<file path="config.mk">
export PLATFORM = asap7
export DESIGN_NAME = mem_wb_stage
export DESIGN_NICKNAME = d
export VERILOG_FILES = /design/src/rtl/mem_wb_stage.sv
export SDC_FILE = /design/constraint.sdc
export NUM_CORES = 1
export LEC_CHECK = 0
export BUFFER_PORTS_ARGS = -buffer_cell BUFx2_ASAP7_75t_R
export CAP_MARGIN = 20
export CORE_MARGIN = 1
export CORE_UTILIZATION = 53
export CORNER = TC
export DETAILED_ROUTE_END_ITERATION = 16
export GPL_ROUTABILITY_DRIVEN = 0
export PLACE_DENSITY = 0.82
export SLEW_MARGIN = 20
export SYNTH_ARGS = -nofsm -noshare
export SYNTH_HDL_FRONTEND = slang
export SYNTH_SLANG_ARGS = --single-unit
</file>
<file path="constraint.sdc">
# times in ps, capacitances in fF
create_clock -name clk -period 520 [get_ports clk]
set_input_delay 104 -clock clk [delete_from_list [all_inputs] [get_ports clk]]
set_output_delay 104 -clock clk [all_outputs]
set_load 3 [all_outputs]
</file>
<file path="src/rtl/mem_wb_stage.sv">
`default_nettype none
// ============================================================================
//  Module      : mem_wb_stage
//  Description : Memory-access stage of the 5-stage pipeline. Performs the
//                data-memory load/store over a req/ack bus, selects the
//                writeback value and registers it into the MEM/WB outputs.
//                Drives stall to freeze upstream registers while a bus access
//                is outstanding.
//                Optional sub-word accesses are enabled by defining the
//                macro MEM_SUBWORD_EN; without it every access is a word.
//  Revision    : 1.0 - initial release
// ============================================================================
module mem_wb_stage #(
    parameter int MAX_WAIT = 0          // REQ cycles before abort, 0 = wait forever (max 256)
) (
    input  logic        clk,
    input  logic        reset,
    input  logic [7:0]  control_in,
    input  logic [31:0] pc_4_in,
    input  logic [31:0] alu_in,
    input  logic [31:0] sw_in,
    input  logic [4:0]  regdst_in,
    output logic        stall,
    output logic        dmem_req,
    output logic        dmem_we,
    output logic [31:0] dmem_addr,
    output logic [31:0] dmem_wdata,
    output logic [3:0]  dmem_be,
    input  logic        dmem_ack,
    input  logic [31:0] dmem_rdata,
    output logic        wb_valid,
    output logic        wb_regwrite,
    output logic [4:0]  wb_regdst,
    output logic [31:0] wb_data,
    output logic        mem_err
);

    typedef enum logic [1:0] {
        S_IDLE = 2'd0,
        S_REQ  = 2'd1,
        S_DONE = 2'd2
    } state_t;

    state_t      r_state;
    logic [7:0]  r_wait_cnt;
    logic        r_timeout;
    logic [31:0] r_load_data;
    logic        r_dmem_req;
    logic        r_dmem_we;
    logic [31:0] r_dmem_addr;
    logic [31:0] r_dmem_wdata;
    logic [3:0]  r_dmem_be;
    logic        r_wb_valid;
    logic        r_wb_regwrite;
    logic [4:0]  r_wb_regdst;
    logic [31:0] r_wb_data;
    logic        r_mem_err;

    // Control word decode
    logic w_bubble, w_mem_read, w_mem_write, w_reg_write, w_mem_to_reg, w_link;
    logic w_memop;
    assign w_bubble     = control_in[0];
    assign w_mem_read   = control_in[1];
    assign w_mem_write  = control_in[2];
    assign w_reg_write  = control_in[3];
    assign w_mem_to_reg = control_in[4];
    assign w_link       = control_in[5];
    assign w_memop      = !w_bubble && (w_mem_read || w_mem_write);

    // Bus-side values for the access about to be launched, and the
    // lane-extracted load value for the access in flight
    logic        w_misaligned;
    logic [31:0] w_addr;
    logic [31:0] w_wdata;
    logic [3:0]  w_be;
    logic [31:0] w_load_ext;

`ifdef MEM_SUBWORD_EN
    logic [31:0] w_rd_shifted;
    logic [15:0] w_rd_half;
    assign w_rd_shifted = dmem_rdata >> {r_dmem_addr[1:0], 3'b000};
    assign w_rd_half    = r_dmem_addr[1] ? dmem_rdata[31:16] : dmem_rdata[15:0];

    // Sub-word address check, byte enables and store-lane replication
    always_comb begin
        w_misaligned = 1'b0;
        w_addr       = alu_in;
        w_be         = 4'hF;
        w_wdata      = sw_in;
        case (control_in[7:6])
            2'b00: begin
                w_misaligned = (alu_in[1:0] != 2'b00);
            end
            2'b01: begin
                w_misaligned = alu_in[0];
                w_be         = alu_in[1] ? 4'hC : 4'h3;
                w_wdata      = {2{sw_in[15:0]}};
            end
            default: begin
                w_be         = 4'b0001 << alu_in[1:0];
                w_wdata      = {4{sw_in[7:0]}};
            end
        endcase
    end

    // Load lane selection with sign/zero extension by access size
    always_comb begin
        w_load_ext = dmem_rdata;
        case (control_in[7:6])
            2'b00:   w_load_ext = dmem_rdata;
            2'b01:   w_load_ext = {{16{w_rd_half[15]}}, w_rd_half};
            2'b10:   w_load_ext = {{24{w_rd_shifted[7]}}, w_rd_shifted[7:0]};
            default: w_load_ext = {24'h000000, w_rd_shifted[7:0]};
        endcase
    end
`else
    // Word-only bus: the size field has no meaning here
    logic w_unused_size;
    assign w_unused_size = &{1'b0, control_in[7:6]};
    assign w_misaligned  = 1'b0;
    assign w_addr        = {alu_in[31:2], 2'b00};
    assign w_be          = 4'hF;
    assign w_wdata       = sw_in;
    assign w_load_ext    = dmem_rdata;
`endif

    logic w_bad_access;
    logic w_launch;
    logic [31:0] w_wb_value;
    assign w_bad_access = w_memop && w_misaligned;
    assign w_launch     = w_memop && !w_misaligned;
    assign w_wb_value   = w_link ? pc_4_in : (w_mem_to_reg ? r_load_data : alu_in);

    // Stall covers the launch cycle and every REQ cycle; reset drops it at once
    assign stall = !reset && ((r_state == S_REQ) || ((r_state == S_IDLE) && w_launch));

    // Access sequencer plus the MEM/WB register
    always_ff @(posedge clk or posedge reset) begin
        if (reset) begin
            r_state       <= S_IDLE;
            r_wait_cnt    <= 8'd0;
            r_timeout     <= 1'b0;
            r_load_data   <= 32'd0;
            r_dmem_req    <= 1'b0;
            r_dmem_we     <= 1'b0;
            r_dmem_addr   <= 32'd0;
            r_dmem_wdata  <= 32'd0;
            r_dmem_be     <= 4'd0;
            r_wb_valid    <= 1'b0;
            r_wb_regwrite <= 1'b0;
            r_wb_regdst   <= 5'd0;
            r_wb_data     <= 32'd0;
            r_mem_err     <= 1'b0;
        end else begin
            r_mem_err <= 1'b0;
            case (r_state)
                S_IDLE: begin
                    if (w_launch) begin
                        r_dmem_req    <= 1'b1;
                        r_dmem_we     <= w_mem_write;
                        r_dmem_addr   <= w_addr;
                        r_dmem_wdata  <= w_wdata;
                        r_dmem_be     <= w_be;
                        r_wait_cnt    <= 8'd0;
                        r_timeout     <= 1'b0;
                        // MEM/WB carries a bubble while the access is in flight
                        r_wb_valid    <= 1'b0;
                        r_wb_regwrite <= 1'b0;
                        r_state       <= S_REQ;
                    end else begin
                        r_wb_valid    <= !w_bubble;
                        r_wb_regwrite <= w_reg_write && !w_bubble && !w_bad_access;
                        r_wb_regdst   <= regdst_in;
                        r_wb_data     <= w_wb_value;
                        r_mem_err     <= w_bad_access;
                    end
                end
                S_REQ: begin
                    if (dmem_ack) begin
                        r_load_data <= w_load_ext;
                        r_dmem_req  <= 1'b0;
                        r_state     <= S_DONE;
                    end else if ((MAX_WAIT != 0) && (r_wait_cnt == 8'(MAX_WAIT - 1))) begin
                        r_dmem_req  <= 1'b0;
                        r_timeout   <= 1'b1;
                        r_mem_err   <= 1'b1;
                        r_state     <= S_DONE;
                    end else begin
                        r_wait_cnt  <= r_wait_cnt + 8'd1;
                    end
                end
                S_DONE: begin
                    // EX/MEM was frozen, so control_in still describes this access
                    r_wb_valid    <= !w_bubble;
                    r_wb_regwrite <= w_reg_write && !w_bubble && !r_timeout;
                    r_wb_regdst   <= regdst_in;
                    r_wb_data     <= w_wb_value;
                    r_state       <= S_IDLE;
                end
                default: begin
                    r_state <= S_IDLE;
                end
            endcase
        end
    end

    assign dmem_req    = r_dmem_req;
    assign dmem_we     = r_dmem_we;
    assign dmem_addr   = r_dmem_addr;
    assign dmem_wdata  = r_dmem_wdata;
    assign dmem_be     = r_dmem_be;
    assign wb_valid    = r_wb_valid;
    assign wb_regwrite = r_wb_regwrite;
    assign wb_regdst   = r_wb_regdst;
    assign wb_data     = r_wb_data;
    assign mem_err     = r_mem_err;

endmodule
`default_nettype wire

</file>
-- Yosys cells after proc, flatten, opt, wreduce, memory -nomap -nowiden
Index checks and enable logic that the tools add are counted.
- reductions and logical operators: 16
- equal/unequal tests: 5
- multiplexer cells: 16
- operators by type and width (kind ; count):
    two-way mux 32 bit ; 3
    case mux 32 bit (2 select lines) ; 1
    case mux 5 bit (2 select lines) ; 1
    AND reduction 2 bit ; 4
    inequality test 2 bit, second input constant ; 3
    case mux 1 bit (2 select lines) ; 3
    two-way mux 5 bit ; 1
    logical AND 1 bit ; 4
    two-way mux 1 bit ; 4
    two-way mux 2 bit ; 2
    case mux 2 bit (2 select lines) ; 1
    nonzero test 2 bit ; 2
    AND reduction 3 bit ; 1
    == test 2 x 1 -> 1 bit, second input constant ; 1
    == test 2 bit, second input constant ; 1
    logical NOT 1 bit ; 2
    logical NOT 2 bit ; 1
    logical OR 1 bit ; 2
- word-level logic and storage cells: 48
- bits in registers: 138
- output and inout port bits: 111
- input bits: 144

-- Logic depth before layout (Yosys ltp)
Gate-level depths: netlist of run 1.
- word-level depth: 5
- gate-level depth with buffers: 6
- depth with buffers taken out: 3

-- Worst setup path after synthesis of run 1
Ideal clock, no wire load.
- path kind: input to output
- start point: in control_in[0]
- end point: out stall
- data arrival time: 247.5 ps
- setup slack: 168.5 ps
- required time: 416.0 ps
- stages on the path: 5
- buffers on the path: 3
- path through: BUFx3 -> BUFx3 -> BUFx2 -> OR3x1 -> AOI21x1
- cells in the longest elaborated chain, start to end: 5
- RTL lines (item ; line ; source):
    from (decl) ; 18 ; input logic [7:0] control_in,
    logical NOT 1 bit ; 68 ; assign w_memop = !w_bubble && (w_mem_read || w_mem_write);
    logical AND 1 bit ; 68 ;
    logical AND 1 bit ; 135 ; assign stall = !reset && ((r_state == S_REQ) || ((r_state == S_IDLE) && w_launch));
    logical OR 1 bit ; 135 ;
    logical AND 1 bit ; 135 ;
    to (decl) ; 23 ; output logic stall,
No other way between the ends.

-- Worst setup path in the final report of run 1
- start point: reg r_state[0]
- end point: out stall
- cells in the longest elaborated chain, start to end: 4
- RTL lines (item ; line ; source):
    from (decl) ; 44 ; state_t r_state;
    from (signal assigned) ; 140 ; r_state <= S_IDLE;
    from (signal assigned) ; 169 ; r_state <= S_REQ;
    from (signal assigned) ; 182 ; r_state <= S_DONE;
    logical NOT 2 bit ; 135 ;
    logical AND 1 bit ; 135 ;
    logical OR 1 bit (*) ; 135 ;
    logical AND 1 bit (*) ; 135 ;
Every way passes the cells marked *; elsewhere a longest branch is shown, timed or not.

==> impl_metrics.csv, run 1 <==
group,metric,value,unit
cts,cts-root-buf,"BUFx4",
floorplanning,dieWidth,15.99,um
worst_setup_path,critical_path_peak_fanout,42,
route,antenna_left,0,
sta,tightest_slew,239.1,ps
place,hpwl,1779,um
sta,finalMaxSlewViolations,0,
route,vias,8354,
synthesis,synth.distinct_cells,24,
worst_setup_path,path_delay_family,"flip-flops",
floorplanning,die_area,255.6,um^2
route,dr_wl_m3,1189,um
synthesis,syn_area,103.7,um^2
global_routing,grt_pass1_vias,7609,
route,highest_layer,"M5",
sta,max_freq,2146,MHz
power,power_leakage,85.85,nW
route,wire_per_inst,2.214,um
floorplanning,dieHeight,15.99,um
global_routing,grt-ovfl-total,0,
cts,cts_made_buffers,17,
worst_setup_path,cp_cell_sequence,"INVx3 > OR3x1 > AOI21x1 > BUFx2",
finish,fin_cells,1166,
global_routing,grt_pass1_wl,3964,um
sta,skew,4.840,ps
place,portBuffers,249,
finish,area_delta_synth_final,26.13,%
place,dpl.cell_count,1135,
flow_run,maxCapViolations,0,
sta,hold_violations,0,
cts,cts-resized-gates,0,
route,route.m4.wl,370,um
sta,rsz0062_at_grt,"no",
outcome,status,"finished clean",
synthesis,seq_area_frac_synth,50.44,%
sta,relSlewSlack,25.28,%
power,ir_drop,3629,uV
floorplanning,io_pins,255,
finish,fillCellCount,1055,
cts,cts_setup_buffers,0,
synthesis,ys_warn_count,1,
cts,clk_transition_reported_paths,16,ps
cts,clock_sinks,138,
finish,final_cell_area,130.8,um^2
worst_setup_path,critPathMaxStageDelay,99,ps
cts,cts_hold_buffers,0,
synthesis,synthCells,710,
global_routing,grt_start_max_net_pins,91,
worst_setup_path,cp_slowest_cell,"DFFASRHQNx1",
synthesis,synth_area_per_cell,0.1461,um^2
worst_setup_path,start_kind,"register",
route,routed_via_density,7.165,
worst_setup_path,crit_required,416,ps
worst_setup_path,worst_ep_arrival_time,362,ps
min_path,hold_class,"input pin to register",
route,drt-pass1-iter-count,4,
route,m2_length,851,um
route,route.detailed.drc,0,
floorplanning,initial_core_util,54.07,%
worst_setup_path,critical_path_class,"register to output pin",
cts,clock_path_buffers,2,
sta,hold_ws,56.80,ps
finish,multi_input_area,38.55,um^2
synthesis,yosys_register_bits,138,
floorplanning,rows,51,
sta,tns,0,ps
floorplanning,core,191.8,um^2
sta,setup_viol,0,
finish,antenna_cells,0,
worst_setup_path,cp-end-kind,"output pin",
finish,final_common_cell,"BUFx2",
finish,num-nets-final,1196,
cts,cts_tree,"done",
worst_setup_path,rrSetupSlack,153,ps
finish,layout_common_cells,"BUFx2, INVx1, DFFASRHQNx1, TIEHIx1, OA21x2",
worst_setup_path,crit_buf_inv,2,
sta,finalCritPeriodShare,89.61,%
route,routed_wl,2581,um
place,postPlaceCellArea,125.9,um^2
sta,fin_crit,466.0,ps
global_routing,track_usage,12.00,%
cts,insertion_delay,82,ps
route,drt_iter0_drc,204,
cts,htreeDepth,4,
power,p_per_area,10140,mW/mm^2
finish,layout-drive-gt1-share,40.32,%
finish,seqCellArea,52.31,um^2
path summary, 6_finish.rpt:
kind | startpoint | end | cells past startpoint
max | r_state[0] | stall | 4
min | control_in[3] | wb_regwrite | 3
max reg2reg | r_state[0] | r_load_data[1] | 4
min reg2reg | wb_regdst[2] | wb_regdst[2] | 1
max in group asynchronous | reset | wb_data[28] | 3
min in group asynchronous | reset | wb_regwrite | 2
per-stage QoR:
step | setup slack [ps] | power (mW) | utilization [%]
after floorplan | 43.22 | 0.9048 | -
after global placement | 126.2 | 1.031 | 65.63
final | 54.03 | 1.327 | 68.19
after detailed placement | 123.5 | 1.037 | 65.63
after global routing | 41.95 | 1.367 | 68.19
after CTS | 59.79 | 1.332 | 68.19
flip-flops by register name, summed over array words and instances, names as in the netlist:
name / cells
dmem_addr: 30
dmem_be: 1
dmem_req: 1
dmem_wdata: 32
dmem_we: 1
r_load_data: 32
r_state: 2
wb_data: 32
wb_regdst: 5
wb_regwrite: 1
wb_valid: 1
report_power, final:
| group | switching (mW) | internal [mW] |
|---|---|---|
| Sequential | 0.0577 | 0.469 |
| Clock | 0.135 | 0.163 |
| Combinational | 0.279 | 0.223 |
layer usage:
metal	GRT usage [%]	vias up
M1	-	2993
M2	26.60	4434
M3	22.46	762
M4	5.126	165
M5	5.384	0
M6	0	0
M7	0	-
worst reg2reg max path: stages (launching register included):
cell	delay, ps
DFFASRHQNx1	99
INVx3	70
NAND3x1	106
BUFx6f	63
AOI21x1	22
layout make-up:
type | count | area share (%)
Sequential cell | 138 | 39.99
Multi-Input combinational cell | 347 | 29.47
Timing Repair Buffer | 261 | 14.86
Inverter | 146 | 4.948
Tie cell | 141 | 4.714
Clock buffer | 20 | 2.920
Tap cell | 102 | 2.273
Clock inverter | 11 | 0.8358
logic make-up (layout without fill, tap and decap cells):
family	Yosys count	count (layout)	share of synthesized area, %
buf+inv	223	438	12.31
compound gates	210	210	24.19
flops	138	138	50.44
simple gates	137	137	12.97
other cells	2	141	0.08434
cells in the mapped netlist, drive strengths merged:
master     number  area (um^2)
OA211          35        4.082
TIELO           1      0.04374
NAND3           1       0.1604
OA22           30        4.374
DFFASRHQN     138        52.31
BUF            77        6.371
OR4            63        6.430
AND4           33        3.368
TIEHI           1      0.04374
AO32            2       0.2333
AND3            2       0.1750
INV           146        6.401
AO21            6       0.5249
OR3             1      0.08748
OA21           67        6.838
NAND2          35        3.062
AO221          30        4.374
OR2             2       0.1750
OAI21           2       0.2333
AOI21          38        4.432
(Power assumes the default switching activity.)
==> inputs of run 2 (changes only) <==
- CORE_UTILIZATION: 53 -> 40
- CTS_BUF_LIST: not set -> BUFx4_ASAP7_75t_R BUFx8_ASAP7_75t_R
- PLACE_DENSITY: 0.82 -> 0.65
==> run 2 against run 1 <==
Routed wire length rose by 6.1%; final area up 0.71%; combinational power up 0.8%; sequential share of layout area down 0.28 points; maximum frequency is 12% higher; cell count up 1.7%; non-clock buffer count up 4; sequential power about the same; clock power decreased by 14%; die area increased by 28%; critical path type unchanged; largest power group unchanged; highest routed layer unchanged.
==> impl_metrics.csv, run 2 (synthesis gave the netlist of run 1 again) <==
group,metric,value,unit
place,dpl.cell_count,1153,
worst_setup_path,critical_path_peak_fanout,15,
finish,antenna_cells,0,
min_path,hold_class,"input pin to async pin",
global_routing,grt-ovfl-total,0,
global_routing,grt_pass1_vias,7803,
worst_setup_path,r2r_end,"wb_data[29]",
worst_setup_path,critical_path_class,"register to output pin",
sta,fin_crit,415.4,ps
route,vias,8244,
floorplanning,initial_core_util,40.60,%
finish,fillCellCount,1453,
finish,layout-drive-gt1-share,40.54,%
outcome,status,"finished clean",
power,power_leakage,85.85,nW
power,p_per_area,9771,mW/mm^2
route,wire_per_inst,2.309,um
cts,cts_setup_buffers,0,
finish,final_common_cell,"BUFx2",
route,route.m4.wl,345,um
worst_setup_path,start_kind,"register",
sta,relSlewSlack,23.32,%
finish,area_delta_synth_final,27.03,%
worst_setup_path,crit_required,416,ps
route,antenna_left,0,
worst_setup_path,r2r_start,"r_state[0]",
sta,max_freq,2407,MHz
cts,htreeDepth,4,
cts,cts_tree,"done",
route,drt-pass1-iter-count,4,
cts,clock_path_buffers,2,
sta,tns,0,ps
global_routing,grt_pass1_wl,4163,um
sta,hold_violations,0,
worst_setup_path,worst_ep_arrival_time,311,ps
route,routed_wl,2739,um
worst_setup_path,rrSetupSlack,163,ps
finish,num-nets-final,1200,
route,route.detailed.drc,0,
floorplanning,rows,59,
cts,cts-root-buf,"BUFx4",
route,routed_via_density,6.951,
global_routing,track_usage,10.08,%
power,ir_drop,2853,uV
sta,finalMaxSlewViolations,0,
cts,cts-resized-gates,0,
sta,skew,5.123,ps
cts,cts_made_buffers,17,
place,portBuffers,249,
floorplanning,die_area,327.7,um^2
cts,cts_hold_buffers,0,
worst_setup_path,cp-end-kind,"output pin",
route,highest_layer,"M5",
flow_run,maxCapViolations,0,
place,hpwl,1870,um
sta,finalCritPeriodShare,79.89,%
floorplanning,dieWidth,18.10,um
sta,rsz0062_at_grt,"no",
floorplanning,io_pins,255,
finish,layout_common_cells,"BUFx2, INVx1, DFFASRHQNx1, TIEHIx1, OA21x2",
sta,setup_viol,0,
route,m2_length,986,um
worst_setup_path,r2r_cells,4,
route,drt_iter0_drc,189,
sta,tightest_slew,245.4,ps
finish,fin_cells,1186,
route,dr_wl_m3,1251,um
cts,insertion_delay,78,ps
floorplanning,core,255.5,um^2
cts,clk_transition_reported_paths,18,ps
global_routing,grt_start_max_net_pins,87,
cts,clock_sinks,138,
floorplanning,dieHeight,18.10,um
run 2: where the power goes:
group	leakage, nW	total, mW	switching (mW)	internal, mW
sequential	25.9	0.525	0.0566	0.468
combinational	54.5	0.506	0.280	0.226
clock	5.45	0.256	0.133	0.123
total	85.8	1.29	0.470	0.817
run 2: final cells by class:
cell class / instances / area (um^2) / share of cell area (%)
Tie cell: 141 / 6.167 / 4.681
Tap cell: 118 / 3.441 / 2.611
Clock inverter: 13 / 1.385 / 1.051
Sequential cell: 138 / 52.31 / 39.70
Inverter: 146 / 6.474 / 4.913
Timing Repair Buffer: 265 / 20.43 / 15.50
Clock buffer: 18 / 3.003 / 2.280
Multi-Input combinational cell: 347 / 38.55 / 29.26
run 2: per-stage QoR:
step	utilization, %	instance area (um^2)	worst slack [ps]	power, mW	hold slack, ps
3_3_place_gp	49.51	126.5	139.4	1.036	56.60
4_1_cts	51.23	130.9	101.1	1.293	56.30
5_1_grt	51.57	131.8	87.87	1.332	22.46
3_5_place_dp	49.51	126.5	136.6	1.039	55.40
2_1_floorplan	-	109.8	43.22	0.9048	53.90
6_report	51.57	131.8	104.6	1.287	28.18
run 2: worst max path at each step:
stage	from	end	slack, ps
floorplan	reset	dmem_addr[10]	43
global placement	control_in[2]	stall	139
detailed placement	control_in[2]	stall	137
CTS	r_state[0]	stall	101
global route	r_state[0]	stall	88
finish	r_state[0]	stall	105
run 2: worst max-delay path, stage by stage (launching register included):
cell and delay [ps]:
DFFASRHQNx1 98, INVx3 41, OR3x1 50, AOI21x1 15, BUFx2 25
run 2: layer usage:
metal | up-vias | GRT usage, %
M5 | 0 | 3.611
M6 | 0 | 0
M2 | 4470 | 23.29
M1 | 3001 | -
M4 | 153 | 4.251
M7 | - | 0
M3 | 620 | 18.88
==> inputs of run 3 (changes only) <==
- ABC_AREA: not set -> 1
- PLACE_DENSITY: 0.65 -> 0.64
- clock period: 520 -> 420 ps (I/O delays scaled with it)
==> run 3 against run 2 <==
Critical path type unchanged; worst setup slack lost 33 ps; largest cell class unchanged; utilization shrank 0.27 points; cell count grew 4.8%; sequential share of layout area shrank 1.4 points; power grew 22%; non-clock buffer count shrank 6.
==> impl_metrics.csv, run 3 <==
group,metric,value,unit
outcome,status,"finished clean",
route,m2_length,880,um
place,postPlaceCellArea,131.6,um^2
sta,max_freq,2866,MHz
sta,relSlewSlack,40.94,%
cts,cts_made_buffers,17,
route,routed_wl,2240,um
finish,area_delta_synth_final,26.08,%
synthesis,synthCells,741,
global_routing,grt-ovfl-total,0,
sta,tightest_slew,189.0,ps
route,route.m4.wl,319,um
cts,clock_sinks,138,
synthesis,ys_warn_count,1,
floorplanning,io_pins,255,
route,dr_wl_m3,903,um
synthesis,seq_area_frac_synth,48.34,%
floorplanning,dieHeight,18.45,um
finish,antenna_cells,0,
sta,setup_viol,0,
cts,insertion_delay,79,ps
place,portBuffers,249,
route,wire_per_inst,1.802,um
power,ir_drop,3664,uV
finish,final_common_cell,"BUFx2",
synthesis,ys.flop_type,"DFFASRHQNx1",
cts,htreeDepth,4,
cts,cts_setup_buffers,0,
synthesis,synth.distinct_cells,21,
synthesis,yosys.area.top_type,"DFFASRHQNx1",
floorplanning,dieWidth,18.45,um
worst_setup_path,start_kind,"register",
worst_setup_path,critical_path_class,"register to output pin",
synthesis,async_flop_share,100.0,%
sta,skew,5.713,ps
worst_setup_path,critical_path_peak_fanout,4,
min_path,hold_class,"input pin to register",
floorplanning,initial_core_util,40.69,%
worst_setup_path,worst_ep_arrival_time,265,ps
floorplanning,rows,60,
worst_setup_path,cp-end-kind,"output pin",
cts,clk_transition_reported_paths,19,ps
cts,cts-resized-gates,0,
synthesis,synth_area_per_cell,0.1460,um^2
global_routing,grt_pass1_vias,6854,
cts,cts_hold_buffers,0,
route,antenna_left,0,
cts,clock_path_buffers,2,
finish,num-nets-final,1254,
power,p_per_area,11470,mW/mm^2
worst_setup_path,crit_required,336,ps
sta,hold_violations,0,
sta,fin_crit,348.9,ps
route,route.detailed.drc,0,
finish,final_cell_area,136.4,um^2
finish,seqCellArea,52.31,um^2
finish,layout_common_cells,"BUFx2, DFFASRHQNx1, TIEHIx1, OAI21x1, INVx1",
floorplanning,core,265.9,um^2
synthesis,syn_area,108.2,um^2
sta,tns,0,ps
cts,cts_tree,"done",
route,drt-pass1-iter-count,3,
global_routing,track_usage,8.143,%
global_routing,grt_pass1_wl,3547,um
sta,finalMaxSlewViolations,0,
flow_run,maxCapViolations,0,
synthesis,ys_top_cells_by_area,"DFFASRHQNx1, OAI21x1, NAND2x1, AND2x2, NOR2x1",
finish,multi_input_area,45.07,um^2
floorplanning,die_area,340.3,um^2
synthesis,synth_top_area_share,48.34,%
route,vias,7288,
place,hpwl,1625,um
synthesis,ys_top_cells_by_count,"DFFASRHQNx1, OAI21x1, INVx1",
sta,rsz0062_at_grt,"no",
finish,layout-drive-gt1-share,35.08,%
synthesis,yosys_register_bits,138,
route,routed_via_density,5.863,
finish,fillCellCount,1477,
synthesis,yosysMostFrequentCell,"DFFASRHQNx1",
global_routing,grt_start_max_net_pins,139,
sta,finalCritPeriodShare,83.07,%
cts,cts-root-buf,"BUFx4",
power,power_leakage,89.27,nW
route,drt_iter0_drc,95,
-- run 3: cell types whose count changed in the layout (fill, tap and decap cells not counted), sizes merged, moves of 30 or more --
cell   delta
AND2     +66
AND4     -33
AO221    -30
INV      -31
NAND2    +98
NOR2     +67
OA21     -66
OA211    -35
OA22     -30
OAI21   +133
OR4      -63
-- run 3: cells by family after synthesis --
logic type	after synthesis	synth area share (%)
AOI/OAI and AO/OA	171	18.34
buffers and inverters	163	9.930
DFF	138	48.34
other	2	0.08084
and+or+nand+nor	267	23.31
-- run 3: cell type report --
type	count	area share, %
clock inverter	12	0.8335
tap	120	2.565
timing repair buffer	259	14.54
clock buffer	20	2.404
inverter	115	3.761
multi-input combinational	438	33.03
sequential	138	38.34
tie	141	4.520
-- run 3: where the power goes --
group          internal, mW  switching (mW)  total (mW)
Combinational         0.238           0.361       0.599
Clock                 0.164           0.166       0.329
Sequential            0.547          0.0889       0.636
-- run 3: worst max-delay path, cell delays in order, from the launching register on --
cell         delay, ps
DFFASRHQNx1         78
INVx3               21
NOR2x2              13
INVx2               11
NOR2x2              12
OA21x2              26
BUFx2               24
-- run 3: final timing paths --
path	start	end	slack, ps	cells after the start
hold reg to reg	r_load_data[17]	r_load_data[17]	55	1
setup / recovery	r_state[0]	stall	71	6
hold / removal	regdst_in[0]	wb_regdst[0]	22	3
min in group asynchronous	reset	r_state[0]	44	3
setup reg to reg	r_state[0]	dmem_addr[16]	88	8
max in group asynchronous	reset	dmem_addr[17]	308	3
-- run 3: through the flow --
stage	total power, mW	hold WS [ps]	setup slack (ps)	util [%]	std cells
floorplan	1.091	53.90	55.66	-	880
global placement	1.245	55.42	116.4	49.48	1210
detailed placement	1.249	56.05	114.1	49.48	1210
CTS	1.577	19.68	69.22	51.14	1242
global route	1.625	15.81	58.95	51.30	1243
finish	1.564	22.39	71.11	51.30	1243
-- run 3: metal layers --
layer / GRT usage, % / up-vias / share of wire, %
M1: - / 2838 / -
M2: 18.82 / 3883 / 39
M3: 13.40 / 440 / 40
M4: 5.452 / 127 / 14
M5: 3.275 / 0 / 6.1
M6: 0 / 0 / 0
M7: 0 / - / 0
